### src/rtl/serial_pkg.sv
// serial_pkg: shared types and defaults for the serial bit-stream blocks
package serial_pkg;
   typedef enum logic [1:0] {IDLE, SHIFT, PARITY} ser_state_t;
   localparam int SER_DEFAULT_WIDTH = 8;
endpackage

### src/rtl/serial_word_shifter.sv
// serial_word_shifter: parallel-to-serial word shifter; optional even-parity trailer via SERIAL_PARITY_EN
module serial_word_shifter
   import serial_pkg::*;
#(
   parameter int WIDTH      = SER_DEFAULT_WIDTH,
   parameter bit MSB_FIRST  = 1'b1,
   parameter bit IDLE_LEVEL = 1'b0
) (
   input  logic             clock,
   input  logic             reset,
   input  logic [WIDTH-1:0] data_in,
   input  logic             valid_in,
   output logic             ready_out,
   output logic             x_out,
   output logic             x_valid,
   output logic             busy,
   output logic             done
);
   localparam int CW = $clog2(WIDTH + 1);
   ser_state_t       state;
   logic [WIDTH-1:0] sreg;
   logic [WIDTH-1:0] shifted;
   logic [CW-1:0]    cnt;
   logic             first_bit;
   logic             next_bit;
   logic             last;
`ifdef SERIAL_PARITY_EN
   logic             par;
`endif
   assign shifted   = MSB_FIRST ? {sreg[WIDTH-2:0], 1'b0} : {1'b0, sreg[WIDTH-1:1]};
   assign first_bit = MSB_FIRST ? data_in[WIDTH-1] : data_in[0];
   assign next_bit  = MSB_FIRST ? sreg[WIDTH-2] : sreg[1];
   assign last      = cnt == CW'(1);
   assign ready_out = state == IDLE;
   assign busy      = state != IDLE;
   // FSM, shift register, bit counter and registered serial outputs
   always_ff @(posedge clock) begin
      if (reset) begin
         state   <= IDLE;
         sreg    <= '0;
         cnt     <= '0;
         x_out   <= IDLE_LEVEL;
         x_valid <= 1'b0;
         done    <= 1'b0;
`ifdef SERIAL_PARITY_EN
         par     <= 1'b0;
`endif
      end else begin
         case (state)
            IDLE: begin
               if (valid_in) begin
                  state   <= SHIFT;
                  sreg    <= data_in;
                  cnt     <= CW'(WIDTH);
                  x_out   <= first_bit;
                  x_valid <= 1'b1;
                  done    <= 1'b0;
`ifdef SERIAL_PARITY_EN
                  par     <= ^data_in;
`endif
               end
            end
            SHIFT: begin
               sreg <= shifted;
               cnt  <= cnt - 1'b1;
               if (last) begin
`ifdef SERIAL_PARITY_EN
                  state   <= PARITY;
                  x_out   <= par;
                  done    <= 1'b1;
`else
                  state   <= IDLE;
                  x_out   <= IDLE_LEVEL;
                  x_valid <= 1'b0;
                  done    <= 1'b0;
`endif
               end else begin
                  x_out <= next_bit;
`ifdef SERIAL_PARITY_EN
                  done  <= 1'b0;
`else
                  done  <= cnt == CW'(2);
`endif
               end
            end
`ifdef SERIAL_PARITY_EN
            PARITY: begin
               state   <= IDLE;
               x_out   <= IDLE_LEVEL;
               x_valid <= 1'b0;
               done    <= 1'b0;
            end
`endif
            default: begin
               state   <= IDLE;
               sreg    <= '0;
               cnt     <= '0;
               x_out   <= IDLE_LEVEL;
               x_valid <= 1'b0;
               done    <= 1'b0;
            end
         endcase
      end
   end
endmodule

### config.mk
export PLATFORM = asap7
export DESIGN_NAME = serial_word_shifter
export DESIGN_NICKNAME = d
export VERILOG_FILES = /design/src/rtl/serial_pkg.sv /design/src/rtl/serial_word_shifter.sv
export SDC_FILE = /design/constraint.sdc
export NUM_CORES = 1
export LEC_CHECK = 0
export BUFFER_PORTS_ARGS = -buffer_cell BUFx2_ASAP7_75t_R
export CAP_MARGIN = 5
export CORE_MARGIN = 0.75
export CORE_UTILIZATION = 45
export CORNER = BC
export DETAILED_ROUTE_END_ITERATION = 12
export GPL_TIMING_DRIVEN = 0
export PLACE_DENSITY = 0.68
export SLEW_MARGIN = 15
export SYNTH_ARGS = -nofsm -noshare
export SYNTH_HDL_FRONTEND = slang
export SYNTH_SLANG_ARGS = --single-unit
### constraint.sdc
# times in ps, capacitances in fF
create_clock -name clock -period 170 [get_ports clock]
set_clock_uncertainty 20 [all_clocks]
set_input_delay 34 -clock clock [delete_from_list [all_inputs] [get_ports clock]]
set_output_delay 34 -clock clock [all_outputs]
set_load 1 [all_outputs]
# ---- After elaboration in Yosys (flattened, before gate mapping)
# Cells that the tools add are included.
dict set report op_classes {
  muxes 16
  n_addsub 1
  reduce_logical 3
  eq_ne 5
}
# op n
set ops {}
lappend ops {{one-hot mux 7 bit (2 select lines)} 1}
lappend ops {{one-hot mux 4 bit (2 select lines)} 1}
lappend ops {{2-to-1 mux 7 bit} 1}
lappend ops {{2-to-1 mux 1 bit} 6}
lappend ops {{one-hot mux 1 bit (2 select lines)} 3}
lappend ops {{== test 4 x 1 -> 1 bit, second input constant} 1}
lappend ops {{== test 4 x 2 -> 1 bit, second input constant} 1}
lappend ops {{2-to-1 mux 2 bit} 2}
lappend ops {{2-to-1 mux 4 bit} 1}
lappend ops {{!= test 2 bit, second input constant} 2}
lappend ops {{one-hot mux 2 bit (2 select lines)} 1}
lappend ops {{subtractor 4 x 1 -> 4 bit, second input constant} 1}
lappend ops {{== test 2 x 1 -> 1 bit, second input constant} 1}
lappend ops {{logical NOT 2 bit} 1}
lappend ops {{AND reduction 2 bit} 1}
lappend ops {{nonzero test 2 bit} 1}
dict set report word_totals {
  in_bits 11
  ff_bits 16
  out_inout_bits 5
  wordCells 31
}

# ---- Longest topological paths before layout
# Gate-level depths: netlist (run 1).
dict set report logic_depth {
  ltp_word 3
  mapped_depth 5
  ltp_nobuf 3
}

# ---- Worst setup path after synthesis (run 1)
# OpenSTA, ideal clock, no wires.
dict set report synth_path {
  kind {reg-to-reg}
  startpoint {register state[0]}
  endpoint {register done}
  t_required_ps 135.4
  period_less_slack_ps 150.9
  arrival_ps 116.3
  path_buffers 2
  setup_ps 14.6
  stages_incl_launch_ff 5
  setup_slack_ps 19.1
  path_cell_list {DFFHQNx1 -> BUFx6f -> BUFx12f -> OR5x1 -> AOI21x1}
}
dict set report synth_via {
  elab_chain_len 2
  elab_cells_between_ends 4
  classes_between {eq/ne (2); mux (1); reduce/logical (1)}
}
# item line
set synth_rtl {}
lappend synth_rtl {{from (decl)} serial_word_shifter.sv:20} ;# ser_state_t state;
lappend synth_rtl {{from (signal assigned)} serial_word_shifter.sv:39} ;# state <= IDLE;
lappend synth_rtl {{from (signal assigned)} serial_word_shifter.sv:52} ;# state <= SHIFT;
lappend synth_rtl {{from (signal assigned)} serial_word_shifter.sv:72} ;# state <= IDLE;
lappend synth_rtl {{== test 2 x 1 -> 1 bit or logical NOT 2 bit (tied branches)} serial_word_shifter.sv:49} ;# case (state)
lappend synth_rtl {{one-hot mux 1 bit (2 select lines) or != test 2 bit (tied branches)} --}
lappend synth_rtl {{to (signal assigned)} serial_word_shifter.sv:44} ;# done <= 1'b0;
lappend synth_rtl {{to (signal assigned)} serial_word_shifter.sv:57} ;# done <= 1'b0;
lappend synth_rtl {{to (signal assigned)} serial_word_shifter.sv:75} ;# done <= 1'b0;
lappend synth_rtl {{to (decl)} serial_word_shifter.sv:17} ;# output logic done
# Parallel ways exist; a longest one is shown, timed or not.
# A chain may end at the register's enable or synchronous reset.

# ---- Final worst setup path (run 1)
# Same ends and word-level chain as after synthesis.

==> impl_metrics.tcl, run 1 <==
set metrics [dict create \
    htreeDepth 1 \
    cts.sinks 14 \
    drt-m2-wl_um 76 \
    hold_violations 0 \
    dieArea_um2 41.5 \
    first_pass_iters 2 \
    finalCritPeriodShare_pct 97.8 \
    p_comb_share_pct 27.6 \
    gr-total-overflow 0 \
    p_per_area_nw_per_um2 22800 \
    fp.coreArea_um2 23.9 \
    slew_viol_final 0 \
    post_synth_num_cell_types 21 \
    drt_wl_total_um 184 \
    gp_congestion 0.479 \
    cts_tree "done" \
    power.internal_mw 0.227 \
    synth.net_count 88 \
    hp-class "input port to register" \
    synth_most_common_cell "DFFHQNx1" \
    crit_type "register to register" \
    wl_m4_um 12 \
    finalSetupViolCount 0 \
    grt_usage_pct 6.11 \
    grt_pass1_wl_um 321 \
    dpl.cell_count 126 \
    route.detailed.drc 0 \
    wl_per_cell_um 1.36 \
    fin_cells 135 \
    netlist_instances 77 \
    drtIter0Drc 38 \
    syn_to_final_growth_pct 26.0 \
    rsz0062_at_grt "true" \
    yosysWarnings 1 \
    synth_largest_area_cell "DFFHQNx1" \
    root_buffer "BUFx2" \
    grt_pass1_vias 775 \
    synth_ff_type "DFFHQNx1" \
    design_area_um2 13.9 \
    crit_path_start_kind "register" \
    synth_top_area_share_pct 37.1 \
    p_sw_mw 0.0894 \
    synth_common_cells "DFFHQNx1, INVx1, OA211x2" \
    sw_frac_of_total_pct 28.3 \
    syn_area_per_cell_um2 0.143 \
    fin_crit_ps 166 \
    p_seq_share_pct 47.2 \
    ant_nets 0 \
    clock_path_buffers 2 \
    die_h_um 6.45 \
    cp.required_ps 173 \
    path_clk_slew_ps 19 \
    placed_area_um2 13.0 \
    start_util_pct 46.1 \
    ys_seq_area_share_pct 37.1 \
    async_reset_ff_share_pct 0 \
    worstPathArrival_ps 169 \
    max_freq_mhz 6020 \
    whs_ps 0.325 \
    viasPerCell 5.66 \
    status "complete, no violations" \
    io_buffers 13 \
    fin_setup_tns_ps 0 \
    p_clk_share_pct 25.2 \
    drive_above_1_share_pct 47.5 \
    die_width_um 6.45 \
    diodes 0 \
    wl_m3_um 88 \
    yosys-top-cells-area "DFFHQNx1, AOI211x1, OA211x2" \
    dp_hpwl_um 129 \
    ios 16 \
    worst_pin_slew_ps 40.7 \
    drv_cap 0 \
    vdd_drop_max_uv 8740 \
    syn_area_um2 11.0 \
    grt_max_degree 11 \
    cts_made_buffers 3 \
    rows 18 \
    nets 111 \
    routed.top_layer "M5" \
    ys_seq_elements 14 \
    crit_path_max_fanout 10 \
    p_leak_nw 7.70 \
    slew_headroom_pct 87.3 \
    end_kind "register" \
    vias 764 \
    insertion_delay_ps 31 \
]
## worst paths after layout
kind / end / cells after the start / from / slack, ps
setup / recovery: done$_SDFFE_PP0P_ / 5 / state[0]$_SDFFE_PP0P_ / 4
hold / removal: x_out$_SDFFE_PP0P_ / 3 / data_in[7] / 0.3
setup reg to reg: done$_SDFFE_PP0P_ / 5 / state[0]$_SDFFE_PP0P_ / 4
hold reg to reg: sreg[4]$_SDFFE_PP0P_ / 1 / sreg[3]$_SDFFE_PP0P_ / 19
## placed cells by master, fill, tap and decap left out, drive strengths merged
cell	Yosys	layout
NAND2	7	7
OAI21	2	2
OA211	8	8
INV	8	8
BUF	7	29
AND2	2	2
AO31	2	2
AND3	5	5
OR3	2	2
AOI21	3	3
AOI211	7	7
NOR2	2	2
OR2	1	1
XNOR2	1	1
AO21	2	2
DFFHQN	14	14
OA21	3	3
OR5	1	1
## metal layers
| layer | vias up | global-route usage (%) |
|---|---|---|
| M1 | 313 | - |
| M2 | 404 | 12.8 |
| M3 | 33 | 12.0 |
| M4 | 14 | 2.24 |
| M5 | 0 | 2.85 |
| M6 | 0 | 0 |
| M7 | - | 0 |
## layout make-up
class | instances | area [um2]
inverter | 8 | 0.365
sequential | 14 | 4.08
multi-input combinational | 48 | 5.63
timing repair buffer | 20 | 1.62
clock buffer | 4 | 0.335
fill | 139 | 10.0
buffer | 5 | 0.787
tap | 36 | 1.05
## logic make-up (layout without fill, tap and decap cells)
logic type	after synthesis	in the layout	share of synthesized area [%]
buf+inv	15	37	11.8
xor+xnor	1	1	1.46
compound gates	27	27	33.5
flops	14	14	37.1
simple gates	20	20	16.2
## flip-flops by register name, summed over array words and instances, names as in the netlist
signal / count
sreg: 7
cnt: 4
done: 1
state: 1
x_out: 1
## power groups by stage
stage	clock network (mW)	registers (mW)	logic, mW
after global placement	0	0.154	0.0789
after floorplan	0	0.153	0.0665
after CTS	0.0806	0.149	0.0880
final	0.0795	0.149	0.0872
after global routing	0.0850	0.150	0.0918
after detailed placement	0	0.154	0.0799
## worst max-delay path, stage by stage (launching register included)
cell	delay (ps)
DFFHQNx1	43
BUFx3	18
BUFx6f	16
BUFx12f	15
OR5x1	33
AOI21x1	9
## what timing repair did
item	CTS	global route
hold endpoints to repair	9	0
endpoints found under the setup margin	2	2
cloned	0	0
gates resized for setup	6	1
setup buffers	3	3
hold buffers	1	0
pin swaps	0	0
## through the flow
step,setup slack (ps),util [%],total power [mW]
floorplan,19.1,-,0.219
global placement,9.46,54.5,0.233
detailed placement,8.54,54.5,0.234
CTS,-14.5,58.1,0.318
global route,-0.461,58.1,0.327
finish,3.79,58.1,0.316
(Power assumes the default switching activity.)
==> inputs of run 2 (changes only) <==
--- a/config.mk
+++ b/config.mk
@@ -12,7 +12,7 @@
 export CORNER = BC
 export DETAILED_ROUTE_END_ITERATION = 12
 export GPL_TIMING_DRIVEN = 0
-export PLACE_DENSITY = 0.68
+export PLACE_DENSITY = 0.75
 export SLEW_MARGIN = 15
 export SYNTH_ARGS = -nofsm -noshare
 export SYNTH_HDL_FRONTEND = slang
==> impl_metrics.tcl, run 2 (synthesis gave the netlist of run 1 again) <==
set metrics [dict create \
    status "complete, but fails checks" \
    violations "negative hold slack" \
    rows 18 \
    start_util_pct 46.1 \
    gr-total-overflow 0 \
    drt_wl_total_um 186 \
    end_kind "register" \
    critical_path.top_delay_family "buffers and inverters" \
    cts_made_buffers 3 \
    drive_above_1_share_pct 46.4 \
    max_freq_mhz 6000 \
    cp.required_ps 173 \
    gp_congestion 0.458 \
    grt_pass1_vias 808 \
    cts_tree "done" \
    largest_register_ff_count 7 \
    viasPerCell 5.77 \
    p_per_area_nw_per_um2 23100 \
    drv_cap 0 \
    fin_crit_ps 167 \
    crit_path_max_fanout 10 \
    slew_headroom_pct 87.0 \
    slew_viol_final 0 \
    die_h_um 6.45 \
    crit_path_start_kind "register" \
    grt_pass1_wl_um 309 \
    crit_type "register to register" \
    route.detailed.drc 0 \
    p_leak_nw 7.50 \
    path_clk_slew_ps 19 \
    vdd_drop_max_uv 9110 \
    io_buffers 13 \
    ios 16 \
    hold_violations 1 \
    first_pass_iters 2 \
    htreeDepth 1 \
    ant_nets 0 \
    grt_max_degree 11 \
    fp.coreArea_um2 23.9 \
    grt_usage_pct 5.72 \
    final_cell_mix "BUFx2, DFFHQNx1, OA211x2" \
    finalCritPeriodShare_pct 98.0 \
    whs_ps -0.0284 \
    reg_top3 "sreg (7), cnt (4)" \
    vias 768 \
    insertion_delay_ps 32 \
    worst_pin_slew_ps 41.7 \
    critPathMaxStageDelay_ps 43 \
    syn_to_final_growth_pct 23.8 \
    final_common_cell "BUFx2" \
    dieArea_um2 41.5 \
    cts.sinks 14 \
    dp_hpwl_um 130 \
    fin_setup_tns_ps 0 \
    finalSetupViolCount 0 \
    drtIter0Drc 10 \
    top_register "sreg" \
    wl_per_cell_um 1.40 \
    worstPathArrival_ps 169 \
    die_width_um 6.45 \
    cp_cell_sequence "BUFx3 > BUFx6f > BUFx12f > OR5x1 > AOI21x1" \
    crit_slowest_cell "DFFHQNx1" \
    diodes 0 \
    root_buffer "BUFx2" \
    crit_buf_inv 3 \
    hp-class "input port to register" \
    clock_path_buffers 2 \
    nets 109 \
]
## run 2: path summary, 6_finish.rpt
| path | start | endpoint | slack [ps] | depth (start not counted) |
|---|---|---|---|---|
| max reg2reg | state[0]$_SDFFE_PP0P_ | done$_SDFFE_PP0P_ | 3 | 5 |
| min reg2reg | sreg[3]$_SDFFE_PP0P_ | sreg[4]$_SDFFE_PP0P_ | 19 | 1 |
| max | state[0]$_SDFFE_PP0P_ | done$_SDFFE_PP0P_ | 3 | 5 |
| min | data_in[7] | x_out$_SDFFE_PP0P_ | -0.03 | 3 |
## run 2: metal layers
layer  global-route usage (%)  routed length (um)  up-vias
M7                          0                   0        -
M6                          0                   0        0
M5                       2.54                   7        0
M4                       1.73                   9       15
M3                       13.0                  99       41
M2                       10.4                  69      403
M1                          -                   -      309
## run 2: through the flow
| stage | utilization, % | area (um2) | setup slack (ps) | instances | power [mW] |
|---|---|---|---|---|---|
| finish | 57.1 | 13.6 | 3.33 | 133 | 0.314 |
| global route | 57.1 | 13.6 | -0.274 | 133 | 0.323 |
| CTS | 57.3 | 13.7 | 1.18 | 133 | 0.315 |
| detailed placement | 54.5 | 13.0 | 9.55 | 126 | 0.234 |
| global placement | 54.5 | 13.0 | 9.84 | 126 | 0.232 |
| floorplan | - | 11.0 | 19.1 | 77 | 0.219 |
## run 2: cell type report
class | count | area, um2
fillers | 144 | 10.2
flip-flops and latches | 14 | 4.08
well taps | 36 | 1.05
clock buffers | 4 | 0.335
multi-input cells | 48 | 5.63
repair buffers | 18 | 1.39
plain buffers | 5 | 0.787
inverters | 8 | 0.365
## run 2: what timing repair did
item / CTS / global route
setup buffers: 3 / 1
setup endpoints to repair: 2 / 2
resized for setup: 3 / 1
endpoints found under the hold margin: 9 / 0
cloned: 0 / 0
hold buffers: 1 / 0
## run 2: power by group
part	switching (mW)	internal, mW	total [mW]
Combinational	0.0369	0.0473	0.0842
Clock	0.0430	0.0380	0.0809
Sequential	0.0106	0.139	0.149
## run 2: worst register-to-register path, delay by kind of cell (launching register included)
family	cells	stage delay [ps]
DFF	1	43
and+or+nand+nor	1	35
AOI/OAI and AO/OA	1	10
buffers and inverters	3	50
==> inputs of run 3 (changes only) <==
--- a/config.mk
+++ b/config.mk
@@ -11,6 +11,7 @@
 export CORE_UTILIZATION = 45
 export CORNER = BC
 export DETAILED_ROUTE_END_ITERATION = 12
+export GPL_ROUTABILITY_DRIVEN = 1
 export GPL_TIMING_DRIVEN = 0
 export PLACE_DENSITY = 0.75
 export SLEW_MARGIN = 15
==> constraint.sdc (replaced) <==
# times in ps, capacitances in fF
create_clock -name clock -period 204 [get_ports clock]
set_clock_uncertainty 20 [all_clocks]
set_input_delay 40.8 -clock clock [delete_from_list [all_inputs] [get_ports clock]]
set_output_delay 40.8 -clock clock [all_outputs]
set_load 1 [all_outputs]
==> impl_metrics.tcl, run 3 (synthesis gave the netlist of run 1 again) <==
set metrics [dict create \
    final_cell_mix "BUFx2, DFFHQNx1, INVx1, OA211x2" \
    root_buffer "BUFx2" \
    p_leak_nw 7.33 \
    busiest_layer "M3" \
    hp-class "input port to register" \
    postCtsSetupBuffers 1 \
    reg2regPathDepth 5 \
    m4_usage_pct 1.73 \
    path_clk_slew_ps 19 \
    n_fill_cell 139 \
    fin_cells 131 \
    largest_register_ff_count 7 \
    critPathMaxStageDelay_ps 42 \
    grt_use_m3_pct 12.4 \
    vdd_drop_max_uv 7400 \
    gr-total-overflow 0 \
    grt_max_degree 12 \
    drt_wl_total_um 181 \
    slew_headroom_pct 87.1 \
    ios 16 \
    vias 762 \
    drive_above_1_share_pct 44.2 \
    fp.coreArea_um2 23.9 \
    startpoint "state[0]$_SDFFE_PP0P_" \
    io_buffers 13 \
    max_freq_mhz 5050 \
    crit_top_cell "BUFx2" \
    ant_nets 0 \
    end_kind "output pin" \
    cts.sinks 14 \
    grt_pass1_vias 779 \
    rr_endpoint "done$_SDFFE_PP0P_" \
    cts_resized 0 \
    drv_cap 0 \
    reg_top3 "sreg (7), cnt (4)" \
    cts_made_buffers 3 \
    viasPerCell 5.82 \
    crit_buf_inv 4 \
    nets 107 \
    regToRegStartpoint "state[0]$_SDFFE_PP0P_" \
    crit_type "register to output pin" \
    gp_congestion 0.458 \
    whs_path_depth 2 \
    top_register "sreg" \
    crit_path_max_fanout 11 \
    finalSetupViolCount 0 \
    dieArea_um2 41.5 \
    die_h_um 6.45 \
    cp.depth 4 \
    cp.required_ps 143 \
    grt_pass1_wl_um 302 \
    p_per_area_nw_per_um2 19300 \
    cts_tree "done" \
    critical_path.top_delay_family "buffers and inverters" \
    cts.hold.buffers_added 0 \
    cp_cell_sequence "INVx1 > BUFx3 > BUFx2 > BUFx2" \
    slew_viol_final 0 \
    first_pass_iters 2 \
    drtIter0Drc 10 \
    fin_setup_tns_ps 0 \
    crit_path_start_kind "register" \
    wl_per_cell_um 1.38 \
    status "complete, no violations" \
    dpl.cell_count 126 \
    clock_path_buffers 2 \
    regArea_um2 4.08 \
    worst_hold_startpoint "reset" \
    rsz0062_at_grt "false" \
    rows 18 \
    rrSetupSlack_ps 42 \
    worstPathArrival_ps 137 \
    insertion_delay_ps 32 \
    worst_pin_slew_ps 41.3 \
    endpoint "x_valid" \
    hold_violations 0 \
    htreeDepth 1 \
    syn_to_final_growth_pct 22.0 \
    crit_slowest_cell "DFFHQNx1" \
    die_width_um 6.45 \
    final_common_cell "BUFx2" \
    grt_usage_pct 5.58 \
    multiInputGateArea_um2 5.63 \
    route.detailed.drc 0 \
    finalCritPeriodShare_pct 97.1 \
    fin_crit_ps 198 \
    start_util_pct 46.1 \
    grt_use_m2_pct 10.5 \
    diodes 0 \
    dp_hpwl_um 130 \
]
[run 3: power by group]
group          internal, mW  switching, mW  total, mW
sequential            0.115        0.00863      0.124
clock                0.0316         0.0356     0.0672
combinational        0.0378         0.0302     0.0680
total                 0.185         0.0744      0.259
[run 3: metrics by stage]
step	power (mW)	hold slack (ps)	util, %	area [um2]	setup WS [ps]
floorplan	0.183	18.1	-	11.0	52.0
detailed placement	0.195	19.4	54.5	13.0	36.8
global placement	0.194	19.0	54.5	13.0	37.0
finish	0.259	2.59	56.2	13.4	6.00
CTS	0.260	2.26	56.2	13.4	5.70
global route	0.267	2.20	56.2	13.4	0.386
[run 3: worst register-to-register path: cells and delay by family, from the launching register on]
| kind | cells | stage delay, ps |
|---|---|---|
| DFF | 1 | 41 |
| buffers and inverters | 3 | 48 |
| AOI/OAI and AO/OA | 1 | 10 |
| and+or+nand+nor | 1 | 35 |
[run 3: worst min path at each step]
stage,endpoint,slack [ps]
after global routing,done$_SDFFE_PP0P_,2
after global placement,sreg[5]$_SDFFE_PP0P_,19
after floorplan,sreg[4]$_SDFFE_PP0P_,18
after CTS,done$_SDFFE_PP0P_,2
after detailed placement,sreg[4]$_SDFFE_PP0P_,19
final,done$_SDFFE_PP0P_,3
[run 3: final cells by class]
| type | count | area share (%) |
|---|---|---|
| multi-input combinational | 48 | 41.9 |
| sequential | 14 | 30.4 |
| tap | 36 | 7.82 |
| timing repair buffer | 14 | 7.71 |
| buffer | 7 | 7.06 |
| inverter | 8 | 2.61 |
| clock buffer | 4 | 2.50 |
[run 3: layer usage]
| metal | vias up | wire length (um) |
|---|---|---|
| M5 | 0 | 7 |
| M7 | - | 0 |
| M3 | 48 | 96 |
| M1 | 305 | - |
| M4 | 19 | 10 |
| M2 | 390 | 66 |
| M6 | 0 | 0 |
